## config.mk

```make
export PLATFORM = ihp-sg13g2
export DESIGN_NAME = cam_capture_fmt
export DESIGN_NICKNAME = d
export VERILOG_FILES = /design/src/rtl/cam_capture_fmt.sv
export SDC_FILE = /design/constraint.sdc
export NUM_CORES = 1
export LEC_CHECK = 0
export ABC_AREA = 1
export BUFFER_PORTS_ARGS = -buffer_cell sg13g2_buf_2
export CORE_MARGIN = 24
export CORE_UTILIZATION = 25
export CTS_CLUSTER_SIZE = 6
export DETAILED_ROUTE_END_ITERATION = 10
export SLEW_MARGIN = 20
export SYNTH_ARGS = -nofsm -noshare
export SYNTH_HDL_FRONTEND = slang
export SYNTH_SLANG_ARGS = --single-unit
```

## constraint.sdc

```tcl
create_clock -name CAM_pclk -period 1.7 [get_ports CAM_pclk]
set_input_delay 0.34 -clock CAM_pclk [delete_from_list [all_inputs] [get_ports CAM_pclk]]
set_output_delay 0.34 -clock CAM_pclk [all_outputs]
set_load 0.01 [all_outputs]
```

## src/rtl/cam_capture_fmt.sv

```systemverilog
// OV camera 2-byte/pixel stream -> formatted, optionally decimated frame-buffer writes.
// Write strobe one pclk after a pixel's second byte; no backpressure, the RAM port always accepts.
module cam_capture_fmt #(
  parameter int AW    = 15,
  parameter int DW    = 12,
  parameter int IMG_W = 160,
  parameter int IMG_H = 120
) (
  input  logic          CAM_pclk,
  input  logic          rst,
  input  logic          CAM_vsync,
  input  logic          CAM_href,
  input  logic [7:0]    CAM_px_data,
  input  logic          capture_en,
  input  logic [1:0]    fmt_sel,
  input  logic [1:0]    dec_sel,
  output logic          DP_RAM_regW,
  output logic [AW-1:0] DP_RAM_addr_in,
  output logic [DW-1:0] DP_RAM_data_in,
  output logic          frame_done,
  output logic [7:0]    frame_cnt,
  output logic          line_err
);

  typedef enum logic [2:0] {IDLE, VS, WAIT, BYTE1, BYTE2} state_t;

  localparam int CW   = $clog2(IMG_W + 1);
  localparam int RW   = $clog2(IMG_H + 1);
  localparam int LIM0 = IMG_W * IMG_H - 1;
  localparam int LIM1 = (IMG_W >> 1) * (IMG_H >> 1) - 1;
  localparam int LIM2 = (IMG_W >> 2) * (IMG_H >> 2) - 1;
  localparam logic [CW-1:0] W_END = CW'(IMG_W);
  localparam logic [RW-1:0] H_END = RW'(IMG_H);

  state_t        state;
  logic          cap_sh;
  logic [1:0]    fmt_sh;
  logic [1:0]    dec_sh;
  logic [7:0]    b1;
  logic [7:0]    b2;
  logic [CW-1:0] col;
  logic [RW-1:0] row;
  logic          pend;
  logic          frame_wr;

  logic [1:0]    d;
  logic          dec_ok;
  logic          keep;
  logic [31:0]   lim;
  logic          addr_ok;
  logic          issue;
  logic          vs_rise;
  logic [DW-1:0] px;

  assign d = (dec_sh == 2'd3) ? 2'd2 : dec_sh;

  always_comb begin
    case (d)
      2'd0:    dec_ok = 1'b1;
      2'd1:    dec_ok = !col[0] && !row[0];
      default: dec_ok = (col[1:0] == 2'b00) && (row[1:0] == 2'b00);
    endcase
  end

  // col/row saturate at the image size, so the bound test also rejects overlong lines/frames
  assign keep = dec_ok && (col < W_END) && (row < H_END);

  always_comb begin
    case (d)
      2'd0:    lim = LIM0;
      2'd1:    lim = LIM1;
      default: lim = LIM2;
    endcase
  end

  assign addr_ok = 32'(DP_RAM_addr_in) <= lim;
  assign issue   = pend && addr_ok;
  assign vs_rise = CAM_vsync && (state != IDLE) && (state != VS);

  always_comb begin
    case (fmt_sh)
      2'd0:    px = DW'({b1[3:0], b2});
      2'd1:    px = DW'({b1[7:4], b1[2:0], b2[7], b2[4:1]});
      2'd2:    px = DW'({b1[7:5], b1[2:0], b2[4:3]});
      default: px = DW'({b1[7:4], b1[7:4], b1[7:4]});
    endcase
  end

  always_ff @(posedge CAM_pclk) begin
    if (rst) begin
      state          <= IDLE;
      cap_sh         <= 1'b0;
      fmt_sh         <= 2'd0;
      dec_sh         <= 2'd0;
      b1             <= 8'd0;
      b2             <= 8'd0;
      col            <= '0;
      row            <= '0;
      pend           <= 1'b0;
      frame_wr       <= 1'b0;
      DP_RAM_regW    <= 1'b0;
      DP_RAM_addr_in <= '0;
      DP_RAM_data_in <= '0;
      frame_done     <= 1'b0;
      frame_cnt      <= 8'd0;
      line_err       <= 1'b0;
    end else begin
      DP_RAM_regW <= issue;
      frame_done  <= 1'b0;
      pend        <= 1'b0;
      if (issue) begin
        DP_RAM_data_in <= px;
        frame_wr       <= 1'b1;
      end
      if (pend && !addr_ok)
        line_err <= 1'b1;
      if (DP_RAM_regW)
        DP_RAM_addr_in <= DP_RAM_addr_in + 1'b1;

      // A pixel completed on the previous edge still counts toward this frame's done pulse
      if (vs_rise) begin
        state <= VS;
        if (frame_wr || issue) begin
          frame_done <= 1'b1;
          frame_cnt  <= frame_cnt + 8'd1;
        end
      end else begin
        case (state)
          IDLE: if (CAM_vsync) state <= VS;
          VS: begin
            cap_sh         <= capture_en;
            fmt_sh         <= fmt_sel;
            dec_sh         <= dec_sel;
            DP_RAM_addr_in <= '0;
            row            <= '0;
            col            <= '0;
            line_err       <= 1'b0;
            frame_wr       <= 1'b0;
            if (!CAM_vsync) state <= WAIT;
          end
          WAIT: begin
            if (CAM_href && cap_sh) begin
              b1    <= CAM_px_data;
              state <= BYTE1;
            end
          end
          BYTE1: begin
            if (CAM_href) begin
              b2    <= CAM_px_data;
              pend  <= keep;
              if (col < W_END) col <= col + 1'b1;
              state <= BYTE2;
            end else begin
              line_err <= 1'b1;
              col      <= '0;
              if ((col != '0) && (row < H_END)) row <= row + 1'b1;
              state    <= WAIT;
            end
          end
          BYTE2: begin
            if (CAM_href) begin
              b1    <= CAM_px_data;
              state <= BYTE1;
            end else begin
              col   <= '0;
              if ((col != '0) && (row < H_END)) row <= row + 1'b1;
              state <= WAIT;
            end
          end
          default: state <= IDLE;
        endcase
      end
    end
  end

endmodule

```

Yosys cells after proc, flatten, opt, wreduce, memory -nomap -nowiden
Cells that the tools add are included.
- bits in registers: 79
- output and inout port bits: 38
- add/subtract/negate cells: 4
- multiplexer cells: 32
- bitwise gates (word level): 3
- eq/ne operators: 20
- $lt $le $gt $ge: 3
- reduce and logical (&&, ||, !) cells: 36
- operators with widths (cell ; number):
    2-to-1 mux 15 bit ; 3
    2-to-1 mux 8 bit ; 5
    one-hot mux 12 bit (3 select lines) ; 1
    <= comparator 15 x 32 -> 1 bit ; 1
    one-hot mux 15 bit (2 select lines) ; 1
    one-hot mux 8 bit (3 select lines) ; 1
    adder 8 x 1 -> 8 bit (second input constant) ; 2
    one-hot mux 8 bit (2 select lines) ; 1
    adder 15 x 1 -> 15 bit (second input constant) ; 1
    one-hot mux 3 bit (5 select lines) ; 1
    2-to-1 mux 7 bit ; 2
    one-hot mux 7 bit (2 select lines) ; 1
    2-to-1 mux 3 bit ; 4
    != test 2 bit (second input constant) ; 6
    != test 3 bit (second input constant) ; 4
    AND reduction 4 bit ; 3
    logical AND 1 bit ; 10
    2-to-1 mux 1 bit ; 9
    AND reduction 3 bit ; 3
    zero test 2 bit ; 4
    < comparator 8 bit (second input constant) ; 1
    nonzero test 8 bit ; 1
    adder 7 x 1 -> 7 bit (second input constant) ; 1
    < comparator 7 bit (second input constant) ; 1
    18 further kinds ; 31

Depth between registers and ports, before layout
Gate-level depths: netlist (run 1).
- depth after elaboration: 11
- depth in mapped cells: 15
- depth with buffers taken out: 15

Worst setup path before layout (run 1)
No wires, ideal clock.
- path type: in2reg
- from: input CAM_vsync
- to: register b1[3]
- cell stages on the path: 8
- buffers on the path: 2
- required time: 1.576 ns
- setup slack: 0.484 ns
- data arrival time: 1.092 ns
- library setup time: 0.124 ns
- cell sequence: inv_1 -> nor2_2 -> inv_1 -> nand3_1 -> buf_1 -> buf_1 -> o21ai_1 -> a21oi_1
- word-level cells in the longest chain between the ends: 4
- RTL lines (element ; RTL line ; source):
    from (decl) ; 11 ; input logic CAM_vsync,
    logical AND 1 bit (2 in a row) ; 78 ; assign vs_rise = CAM_vsync && (state != IDLE) && (state != VS);
    inverter 1 bit (no source line) ; - ;
    AND reduction 4 bit (no source line) ; - ;
    to (signal assigned) ; 143 ; b1 <= CAM_px_data;
    to (signal assigned) ; 162 ; b1 <= CAM_px_data;
    to (decl) ; 39 ; logic [7:0] b1;
Every way passes these cells.
A chain may end at the register's enable or synchronous reset.

Final worst setup path (run 1)
- from: register dec_sh[0]
- to: register frame_cnt[6]
- word-level cells in the longest chain between the ends: 8
- elaborated cells between the ends (all ways): 9
- classes of those cells: order compare (1); eq/ne (2); mux (2); reduce/logical (4)
- RTL lines (element ; RTL line ; source):
    from (decl) ; 38 ; logic [1:0] dec_sh;
    from (signal assigned) ; 133 ; dec_sh <= dec_sel;
    == test 2 bit ; 55 ; assign d = (dec_sh == 2'd3) ? 2'd2 : dec_sh;
    2-to-1 mux 2 bit * ; 55 ;
    == test 2 x 1 -> 1 bit / zero test 2 bit (equally long branches) ; 69 ; case (d)
    one-hot mux 15 bit (2 select lines) * ; 69 ;
    <= comparator 15 x 32 -> 1 bit * ; 76 ; assign addr_ok = 32'(DP_RAM_addr_in) <= lim;
    logical AND 1 bit * ; 77 ; assign issue = pend && addr_ok;
    logical OR 1 bit * ; 123 ; if (frame_wr || issue) begin
    AND reduction 2 bit (no source line) * ; - ;
    to (signal assigned) ; 125 ; frame_cnt <= frame_cnt + 8'd1;
    to (decl) ; 21 ; output logic [7:0] frame_cnt,
Mark *: on every way between the ends. The rest lies on a longest branch, timed or not.

==> flow_summary.toml, run 1 <==
[timing]
max_freq_mhz = 679
drv_fanout = 1
fin_skew_ns = 0.0148
hold_violations = 0
slew_headroom = 0.891
fin_crit_ns = 1.47
post-route-period-util = 0.867
maxSlewViolCount = 0
fin_tns_setup_ns = 0
rsz0062_at_grt = "no"
whs_ns = 0.206
setup_viol = 0
worst_slew_pin_slew_ns = 0.274

[grt]
overflow = 0
grt_start_max_net_pins = 17
grt_pass1_wl_um = 21300
grt_usage = 0.0390
grt_pass1_vias = 3470
antenna_found_initial = 0

[clocking]
hold_buffers = 0
cts_resized = 0
root_buffer = "buf_8"
numCtsBuffers = 17
cts_setup_buffers = 0
clock_path_buffers = 2
h-tree-depth = 4
clock_latency_ns = 0.30
numClockSinks = 79
clk_pin_slew_ns = 0.03
tritoncts = "done"

[die]
dieArea_mm2 = 0.0486
nWellTaps = 0
initial_core_util = 0.259
pin_count = 55
std_cell_rows = 44
die_x_um = 220
die_height_um = 220
coreArea_mm2 = 0.0287

[worst_setup_path]
required_ns = 1.87
start_kind = "register"
arrival_ns = 1.64
r2r_setup_slack_ns = 0.23
r2r-end = "frame_cnt[6]$_SDFFE_PP0P_"
reg2regPathDepth = 14
cp-end-kind = "register"
slowest_stage = "dfrbpq_1"
path_max_fanout = 6
path_cells = "nor2_2 > nor2_1 > nor2_1 > nand2_2 > nor3_2 > nand2_1 > nand2_1 > nand2_2 > nand2_2 > nand2_2 > buf_1 > nand2_1 > nand2_1 > a21oi_1"
criticalPathCategory = "register to register"
slowest_delay_ns = 0.21
reg2reg_from = "dec_sh[0]$_SDFFE_PP0P_"

[yosys]
synth_ff_type = "dfrbpq_1"
yosysTopAreaCell = "dfrbpq_1"
avgSynthCellArea_um2 = 14.7
synth_seq_cells = 79
ys_warn_count = 1
synth_area_leaders = "dfrbpq_1 (52%), a21oi_1 (7.3%), nor2_1 (6.1%), nand2_1 (5.5%), inv_1 (5.4%)"
syn_inst = 506
ys_types = 29
syn-cell-area_mm2 = 0.00743
yosysTopAreaCellShare = 0.521
yosysSeqAreaShare = 0.521

[layout]
fin_cells = 667
final_cell_mix = "dfrbpq_1 (79), tiehi (79), inv_1 (75)"
drive_gt1_frac = 0.147
fillers = 1894
n_antenna_cell = 0
nets = 685
syn_to_final_growth_pct = 25.2

[route]
dr.pass1.iters = 4
wl_um = 13900
routed_via_density = 5.22
drc_errors = 0
vias = 3482
ant_nets = 0
wl_per_cell_um = 20.9
first_iter_violations = 121

[pwr]
cellPowerDensity_mw_per_mm2 = 605
ir_drop_uv = 9820
p_leak_uw = 1.25

[hold_path]
hp-start = "rst"
min_delay_path_depth = 2
holdPathEnd = "state[0]$_SDFFE_PP0P_"
hold_path_class = "input port to register"

[run_status]
violations = "max-fanout violations"
outcome = "finished, violations left"

[placed_design]
place_inst = 646
port_buffers = 54
globalplace.congestion = 0.500
dp_hpwl_um = 11200

[flow_run]
maxCapViolations = 0
-- critical path, delay by kind of cell, from the launching register on --
family / cells / cell delay [ns]
AND/OR/NAND/NOR: 12 / 0.92
AO/OA/AOI/OAI: 1 / 0.06
flip-flops: 1 / 0.21
buffers and inverters: 1 / 0.15
-- through the flow --
stage	cell area [um2]	worst slack, ns	total power, uW	utilization
floorplan	8000	0.484	3430	-
global placement	8530	0.237	3650	0.298
detailed placement	8530	0.198	3650	0.298
CTS	9290	0.176	5680	0.324
global route	9310	0.00972	5870	0.325
finish	9310	0.227	5630	0.325
-- registers in the layout (all words and copies together), names as in the netlist --
signal	count
DP_RAM_addr_in	15
DP_RAM_data_in	12
b1	8
b2	8
col	8
frame_cnt	8
row	7
state	3
dec_sh	2
fmt_sh	2
DP_RAM_regW	1
cap_sh	1
frame_done	1
frame_wr	1
line_err	1
pend	1
-- per-layer routing --
layer | GRT usage | up-vias | wire length, um
Metal2 | 0.0928 | 1473 | 7300
Metal4 | 0 | 0 | 163
Metal3 | 0.0659 | 33 | 6470
Metal1 | - | 1976 | -
Metal5 | 0 | - | 0
-- cell families (layout without fill, tap and decap cells) --
group / Yosys count / after routing / synth area share
and+or+nand+nor: 211 / 211 / 0.241
xor gates and xnor gates: 5 / 5 / 0.00976
other: 1 / 79 / 0.000976
AOI/OAI and AO/OA: 115 / 115 / 0.147
DFF: 79 / 79 / 0.521
buffers and inverters: 95 / 178 / 0.0808
-- power breakdown --
part	total, uW	switching, uW	internal, uW
registers	2910	118	2790
clock network	2000	595	1410
logic	722	494	227
total	5630	1210	4420
-- area by class of cell --
class,count,area [um2],share of cell area
flip-flops and latches,79,3870,0.416
multi-input cells,331,2960,0.318
clock buffers,17,749,0.0805
repair buffers,82,711,0.0764
tie cells,79,573,0.0616
inverters,78,443,0.0476
clock inverters,1,5.44,0.000585
-- Yosys cell counts (3+ instances only) --
cell type and count:
inv_1 74, nor3_1 29, xnor2_1 4, buf_1 14, nand2_1 56, dfrbpq_1 79
o21ai_1 41, nor2b_1 7, a22oi_1 7, nand3_1 16, nand2_2 10, a21oi_1 60
and2_1 4, nor3_2 3, nor2_2 6, nand4_1 4, a221oi_1 6, nor4_1 6
nand2b_1 5, inv_4 3, nor2_1 62
-- worst max-delay path by stage --
stage | startpoint | end | slack, ns | cells past startpoint
2_1_floorplan | CAM_vsync | b1[3]$_SDFFE_PP0P_ | 0.48 | 8
3_3_place_gp | dec_sh[0]$_SDFFE_PP0P_ | frame_cnt[7]$_SDFFE_PP0P_ | 0.24 | 15
3_5_place_dp | dec_sh[0]$_SDFFE_PP0P_ | frame_cnt[6]$_SDFFE_PP0P_ | 0.20 | 14
4_1_cts | dec_sh[0]$_SDFFE_PP0P_ | frame_cnt[6]$_SDFFE_PP0P_ | 0.18 | 14
5_1_grt | dec_sh[0]$_SDFFE_PP0P_ | frame_cnt[6]$_SDFFE_PP0P_ | 0.01 | 14
6_report | dec_sh[0]$_SDFFE_PP0P_ | frame_cnt[6]$_SDFFE_PP0P_ | 0.23 | 14
Note: power is estimated with default switching activity, not from simulation.
==> run 2: changes to the inputs <==
==> constraint.sdc (replaced) <==
create_clock -name CAM_pclk -period 1.5 [get_ports CAM_pclk]
set_input_delay 0.3 -clock CAM_pclk [delete_from_list [all_inputs] [get_ports CAM_pclk]]
set_output_delay 0.3 -clock CAM_pclk [all_outputs]
set_load 0.01 [all_outputs]
==> run 2 against run 1 <==
Net effect: the run still ends with max-fanout violations unresolved; power increased by 15%; die area unchanged; critical endpoint is now frame_cnt[0]$_SDFFE_PP0P_; largest cell class unchanged; core utilization rose by 0.76 points; wire length up 2.2%.
==> flow_summary.toml, run 2 (same netlist as run 1, synthesis figures left out) <==
[layout]
reg_top3 = "DP_RAM_addr_in (15), DP_RAM_data_in (12)"
multi_input_area_mm2 = 0.00300
layout_commonest_cell = "tiehi"
largest_reg_flops = 15
drive_gt1_frac = 0.177
seqCellArea_mm2 = 0.00388
final_cell_mix = "tiehi (79), dfrbpq_1 (75), inv_1 (75)"
n_antenna_cell = 0
syn_to_final_growth_pct = 28.1
nets = 702
fin_util = 0.332
regMostFlops = "DP_RAM_addr_in"
design_area_mm2 = 0.00953
fillers = 1899

[route]
wl_um = 14200
wl_metal3_um = 6330
dr.pass1.iters = 6
drt-metal2-wl_um = 7710
wl_per_cell_um = 20.8
drc_errors = 0
vias = 3573
routed_via_density = 5.22
first_iter_violations = 130
ant_nets = 0
dr_wl_metal4_um = 208

[worst_setup_path]
r2r_setup_slack_ns = 0.08
reg2regPathDepth = 15
critPathLaunch = "dec_sh[1]$_SDFFE_PP0P_"
r2r-end = "frame_cnt[0]$_SDFFE_PP0P_"
endpoint = "frame_cnt[0]$_SDFFE_PP0P_"
reg2reg_from = "dec_sh[1]$_SDFFE_PP0P_"
arrival_ns = 1.59
slowest_delay_ns = 0.20
path_max_fanout = 5
start_kind = "register"
cp-end-kind = "register"
criticalPathCategory = "register to register"
path_cells = "nor2_2 > nor2_2 > nor2_2 > nand2_2 > nor3_2 > nand2_1 > nand2_1 > nand2_2 > nand2_2 > nand2_2 > buf_8 > buf_1 > nand2_1 > nand2_1 > a21oi_1"
required_ns = 1.67
slowest_stage = "dfrbpq_2"

[timing]
fin_crit_ns = 1.42
post-route-period-util = 0.949
hold_violations = 0
worst_slack_ns = 0.0762
max_freq_mhz = 702
worst_slew_pin_slew_ns = 0.262
slew_headroom = 0.896
setup_viol = 0
fin_skew_ns = 0.0102
maxSlewViolCount = 0
drv_fanout = 1
rsz0062_at_grt = "yes"

[grt]
grt_pass1_vias = 3710
grt_use_metal2 = 0.0973
grt_start_max_net_pins = 17
overflow = 0
grt_pass1_wl_um = 22300
grt_util_metal3 = 0.0671
antenna_found_initial = 0
grt_usage = 0.0404
grt_use_metal4 = 0
busiest_layer = "Metal2"

[die]
nWellTaps = 0
die_x_um = 220
std_cell_rows = 44
die_height_um = 220
initial_core_util = 0.259
coreArea_mm2 = 0.0287
pin_count = 55
dieArea_mm2 = 0.0486

[pwr]
p_leak_uw = 1.24
p_switching_uw = 1400
cellPowerDensity_mw_per_mm2 = 678
comb_power_share = 0.137
swShare = 0.216
pwr-share-clk = 0.352
ir_drop_uv = 14700
p_int_uw = 5060
p_seq_frac = 0.511

[hold_path]
hold_path_class = "input port to register"
hp-start = "rst"

[clocking]
clock_path_buffers = 2
clk_pin_slew_ns = 0.03
root_buffer = "buf_8"
numCtsBuffers = 17
h-tree-depth = 4
numClockSinks = 79
clock_latency_ns = 0.30
tritoncts = "done"

[placed_design]
globalplace.congestion = 0.497
dp_hpwl_um = 11300
dpl-instance-area_mm2 = 0.00860
dp_slack_ns = 0.0518
port_buffers = 54

[flow_run]
maxCapViolations = 0

[run_status]
violations = "max-fanout violations"
outcome = "finished, violations left"
-- run 2: final cells by class --
cell class	instances	share of cell area
inverter	78	0.0469
clock inverter	1	0.000571
tie	79	0.0602
clock buffer	17	0.0787
sequential	79	0.407
timing repair buffer	99	0.0920
multi-input combinational	331	0.315
-- run 2: worst min path at each step --
stage / end / slack (ns) / depth (start not counted)
6_report: state[0]$_SDFFE_PP0P_ / 0.18 / 2
5_1_grt: frame_done$_SDFF_PP0_ / 0.19 / 2
4_1_cts: state[0]$_SDFFE_PP0P_ / 0.17 / 2
3_5_place_dp: cap_sh$_SDFFE_PP0P_ / 0.29 / 2
3_3_place_gp: cap_sh$_SDFFE_PP0P_ / 0.28 / 2
2_1_floorplan: b1[3]$_SDFFE_PP0P_ / 0.27 / 2
-- run 2: metal layers --
layer	share of wire	vias to the layer above
Metal3	0.44	48
Metal5	0	-
Metal2	0.54	1515
Metal1	-	2010
Metal4	0.015	0
-- run 2: per-stage QoR --
| stage | total power, uW | std cells | setup TNS (ns) | hold slack (ns) |
|---|---|---|---|---|
| 3_3_place_gp | 4160 | 654 | 0 | 0.284 |
| 3_5_place_dp | 4160 | 654 | 0 | 0.289 |
| 5_1_grt | 6720 | 684 | -0.408 | 0.191 |
| 2_1_floorplan | 3890 | 584 | 0 | 0.266 |
| 6_report | 6450 | 684 | 0 | 0.176 |
| 4_1_cts | 6450 | 672 | 0 | 0.171 |
-- run 2: power groups by stage --
stage	logic (uW)	registers, uW	clock network [uW]
global placement	839	3320	0
global route	1010	3320	2400
CTS	847	3300	2310
finish	884	3300	2270
floorplan	619	3270	0
detailed placement	842	3320	0
-- run 2: critical path: cells and delay by family (launching register included) --
family,cells,cell delay (ns)
compound gates,1,0.07
buf+inv,2,0.17
flops,1,0.20
simple gates,12,0.85
-- run 2: timing repair --
item	in CTS	in global routing
setup buffers	0	12
resized for setup	0	21
hold buffers	0	0
setup endpoints to repair	0	17
==> run 3: changes to the inputs <==
--- a/config.mk
+++ b/config.mk
@@ -11,6 +11,7 @@
 export CORE_UTILIZATION = 25
 export CTS_CLUSTER_SIZE = 6
 export DETAILED_ROUTE_END_ITERATION = 10
+export PLACE_DENSITY = 0.43
 export SLEW_MARGIN = 20
 export SYNTH_ARGS = -nofsm -noshare
 export SYNTH_HDL_FRONTEND = slang
==> run 3 against run 2 <==
Net effect: the flow still finishes with violations (max-fanout violations); non-clock buffer count fell by 6; register-to-register slack better by 0.03 ns; hold slack improved by 0.043 ns; critical path type unchanged; highest routed layer is now Metal5.
==> flow_summary.toml, run 3 (same netlist as run 1, synthesis figures left out) <==
[run_status]
outcome = "finished, violations left"
violations = "max-fanout violations"

[timing]
maxSlewViolCount = 0
worst_slack_ns = 0.111
slew_headroom = 0.894
hold_violations = 0
fin_crit_ns = 1.39
max_freq_mhz = 720
fin_tns_setup_ns = 0
fin_skew_ns = 0.00662
worst_slew_pin_slew_ns = 0.266
post-route-period-util = 0.926
whs_ns = 0.218
setup_viol = 0
drv_fanout = 1

[placed_design]
globalplace.congestion = 0.510
place_inst = 648
dp_hpwl_um = 11900
dp_slack_ns = 0.0276
port_buffers = 54

[hold_path]
hold_path_class = "input port to register"

[die]
pin_count = 55
die_x_um = 220
die_height_um = 220
std_cell_rows = 44
coreArea_mm2 = 0.0287
nWellTaps = 0
initial_core_util = 0.259
dieArea_mm2 = 0.0486

[layout]
reg_top3 = "DP_RAM_addr_in (15), DP_RAM_data_in (12)"
drive_gt1_frac = 0.171
largest_reg_flops = 15
nets = 696
n_antenna_cell = 0
fin_cells = 678
layout_commonest_cell = "tiehi"
syn_to_final_growth_pct = 27.7
regMostFlops = "DP_RAM_addr_in"
final_cell_mix = "tiehi (79), dfrbpq_1 (76), inv_1 (75)"

[clocking]
numCtsBuffers = 17
clock_path_buffers = 2
root_buffer = "buf_8"
h-tree-depth = 4
clock_latency_ns = 0.30
tritoncts = "done"
hold_buffers = 0
numClockSinks = 79
clk_pin_slew_ns = 0.03

[worst_setup_path]
path_max_fanout = 7
slowest_delay_ns = 0.21
start_kind = "register"
cp-end-kind = "register"
arrival_ns = 1.56
slowest_stage = "dfrbpq_2"
cp_num_buf_inv = 1
path_cells = "nor2_2 > nor2_2 > nor2_2 > nand2_2 > nor3_2 > nand2_1 > nand2_1 > nand2_2 > nand2_2 > nand2_2 > buf_8 > nand2_1 > nand2_1 > a21oi_1"
critPathTopFamily = "simple AND/OR/NAND/NOR gates"
required_ns = 1.67
criticalPathCategory = "register to register"

[route]
wl_metal3_um = 7000
vias = 3589
wl_per_cell_um = 22.2
dr_wl_metal4_um = 102
wl_um = 15000
routed_via_density = 5.29
drt-metal2-wl_um = 7930
drc_errors = 0
dr.pass1.iters = 4
ant_nets = 0
first_iter_violations = 72

[grt]
grt_usage = 0.0430
grt_pass1_vias = 3719
grt_pass1_wl_um = 23500
antenna_found_initial = 0
overflow = 0
grt_start_max_net_pins = 17

[pwr]
ir_drop_uv = 3170
cellPowerDensity_mw_per_mm2 = 685
p_leak_uw = 1.23

[flow_run]
maxCapViolations = 0
[run 3: changes by cell type in the layout (fill, tap and decap cells not counted), moves of 2 or more]
| cell | before | now |
|---|---|---|
| nand2_2 | 13 | 11 |
| buf_8 | 3 | 5 |
| buf_2 | 61 | 58 |
| buf_1 | 34 | 30 |
| nand2_1 | 53 | 55 |
[run 3: what timing repair did]
action                                  in CTS  in global routing
gates resized for setup                      0                 12
endpoints found under the setup margin       0                 23
setup buffers                                0                 13
[run 3: per-layer routing]
layer	track usage	up-vias	share of wire
Metal1	-	1990	-
Metal2	0.0987	1568	0.53
Metal3	0.0753	29	0.47
Metal4	0	2	0.0068
Metal5	0	-	0.00047
[run 3: path summary, 6_finish.rpt]
kind | from | end | slack, ns | cells past startpoint
max | dec_sh[1]$_SDFFE_PP0P_ | frame_cnt[0]$_SDFFE_PP0P_ | 0.11 | 14
min | CAM_px_data[0] | b1[0]$_SDFFE_PP0P_ | 0.22 | 3
max reg2reg | dec_sh[1]$_SDFFE_PP0P_ | frame_cnt[0]$_SDFFE_PP0P_ | 0.11 | 14
min reg2reg | b1[3]$_SDFFE_PP0P_ | b1[3]$_SDFFE_PP0P_ | 0.29 | 2
[run 3: cell type report]
type	instances	area (um2)
Clock inverter	1	5.44
Timing Repair Buffer	93	853
Fill cell	1922	19200
Tie cell	79	573
Sequential cell	79	3880
Clock buffer	17	749
Inverter	78	446
Multi-Input combinational cell	331	2990
[run 3: report_power, final]
group          switching, uW  total (uW)  internal (uW)
sequential               142        3310           3160
clock                    688        2290           1600
combinational            592         914            323
[run 3: worst register-to-register path: stages, from the launching register on]
cell      delay, ns
dfrbpq_2       0.21
nor2_2         0.13
nor2_2         0.05
nor2_2         0.07
nand2_2        0.07
nor3_2         0.11
nand2_1        0.08
nand2_1        0.05
nand2_2        0.06
nand2_2        0.07
nand2_2        0.11
buf_8          0.11
nand2_1        0.03
nand2_1        0.04
a21oi_1        0.06
[run 3: metrics by stage]
step                      utilization  total power (uW)  instance area, um2
final                           0.331              6510                9490
after global routing            0.331              6810                9490
after CTS                       0.326              6530                9360
after detailed placement        0.300              4200                8600
after global placement          0.300              4200                8600
after floorplan                     -              3890                8000
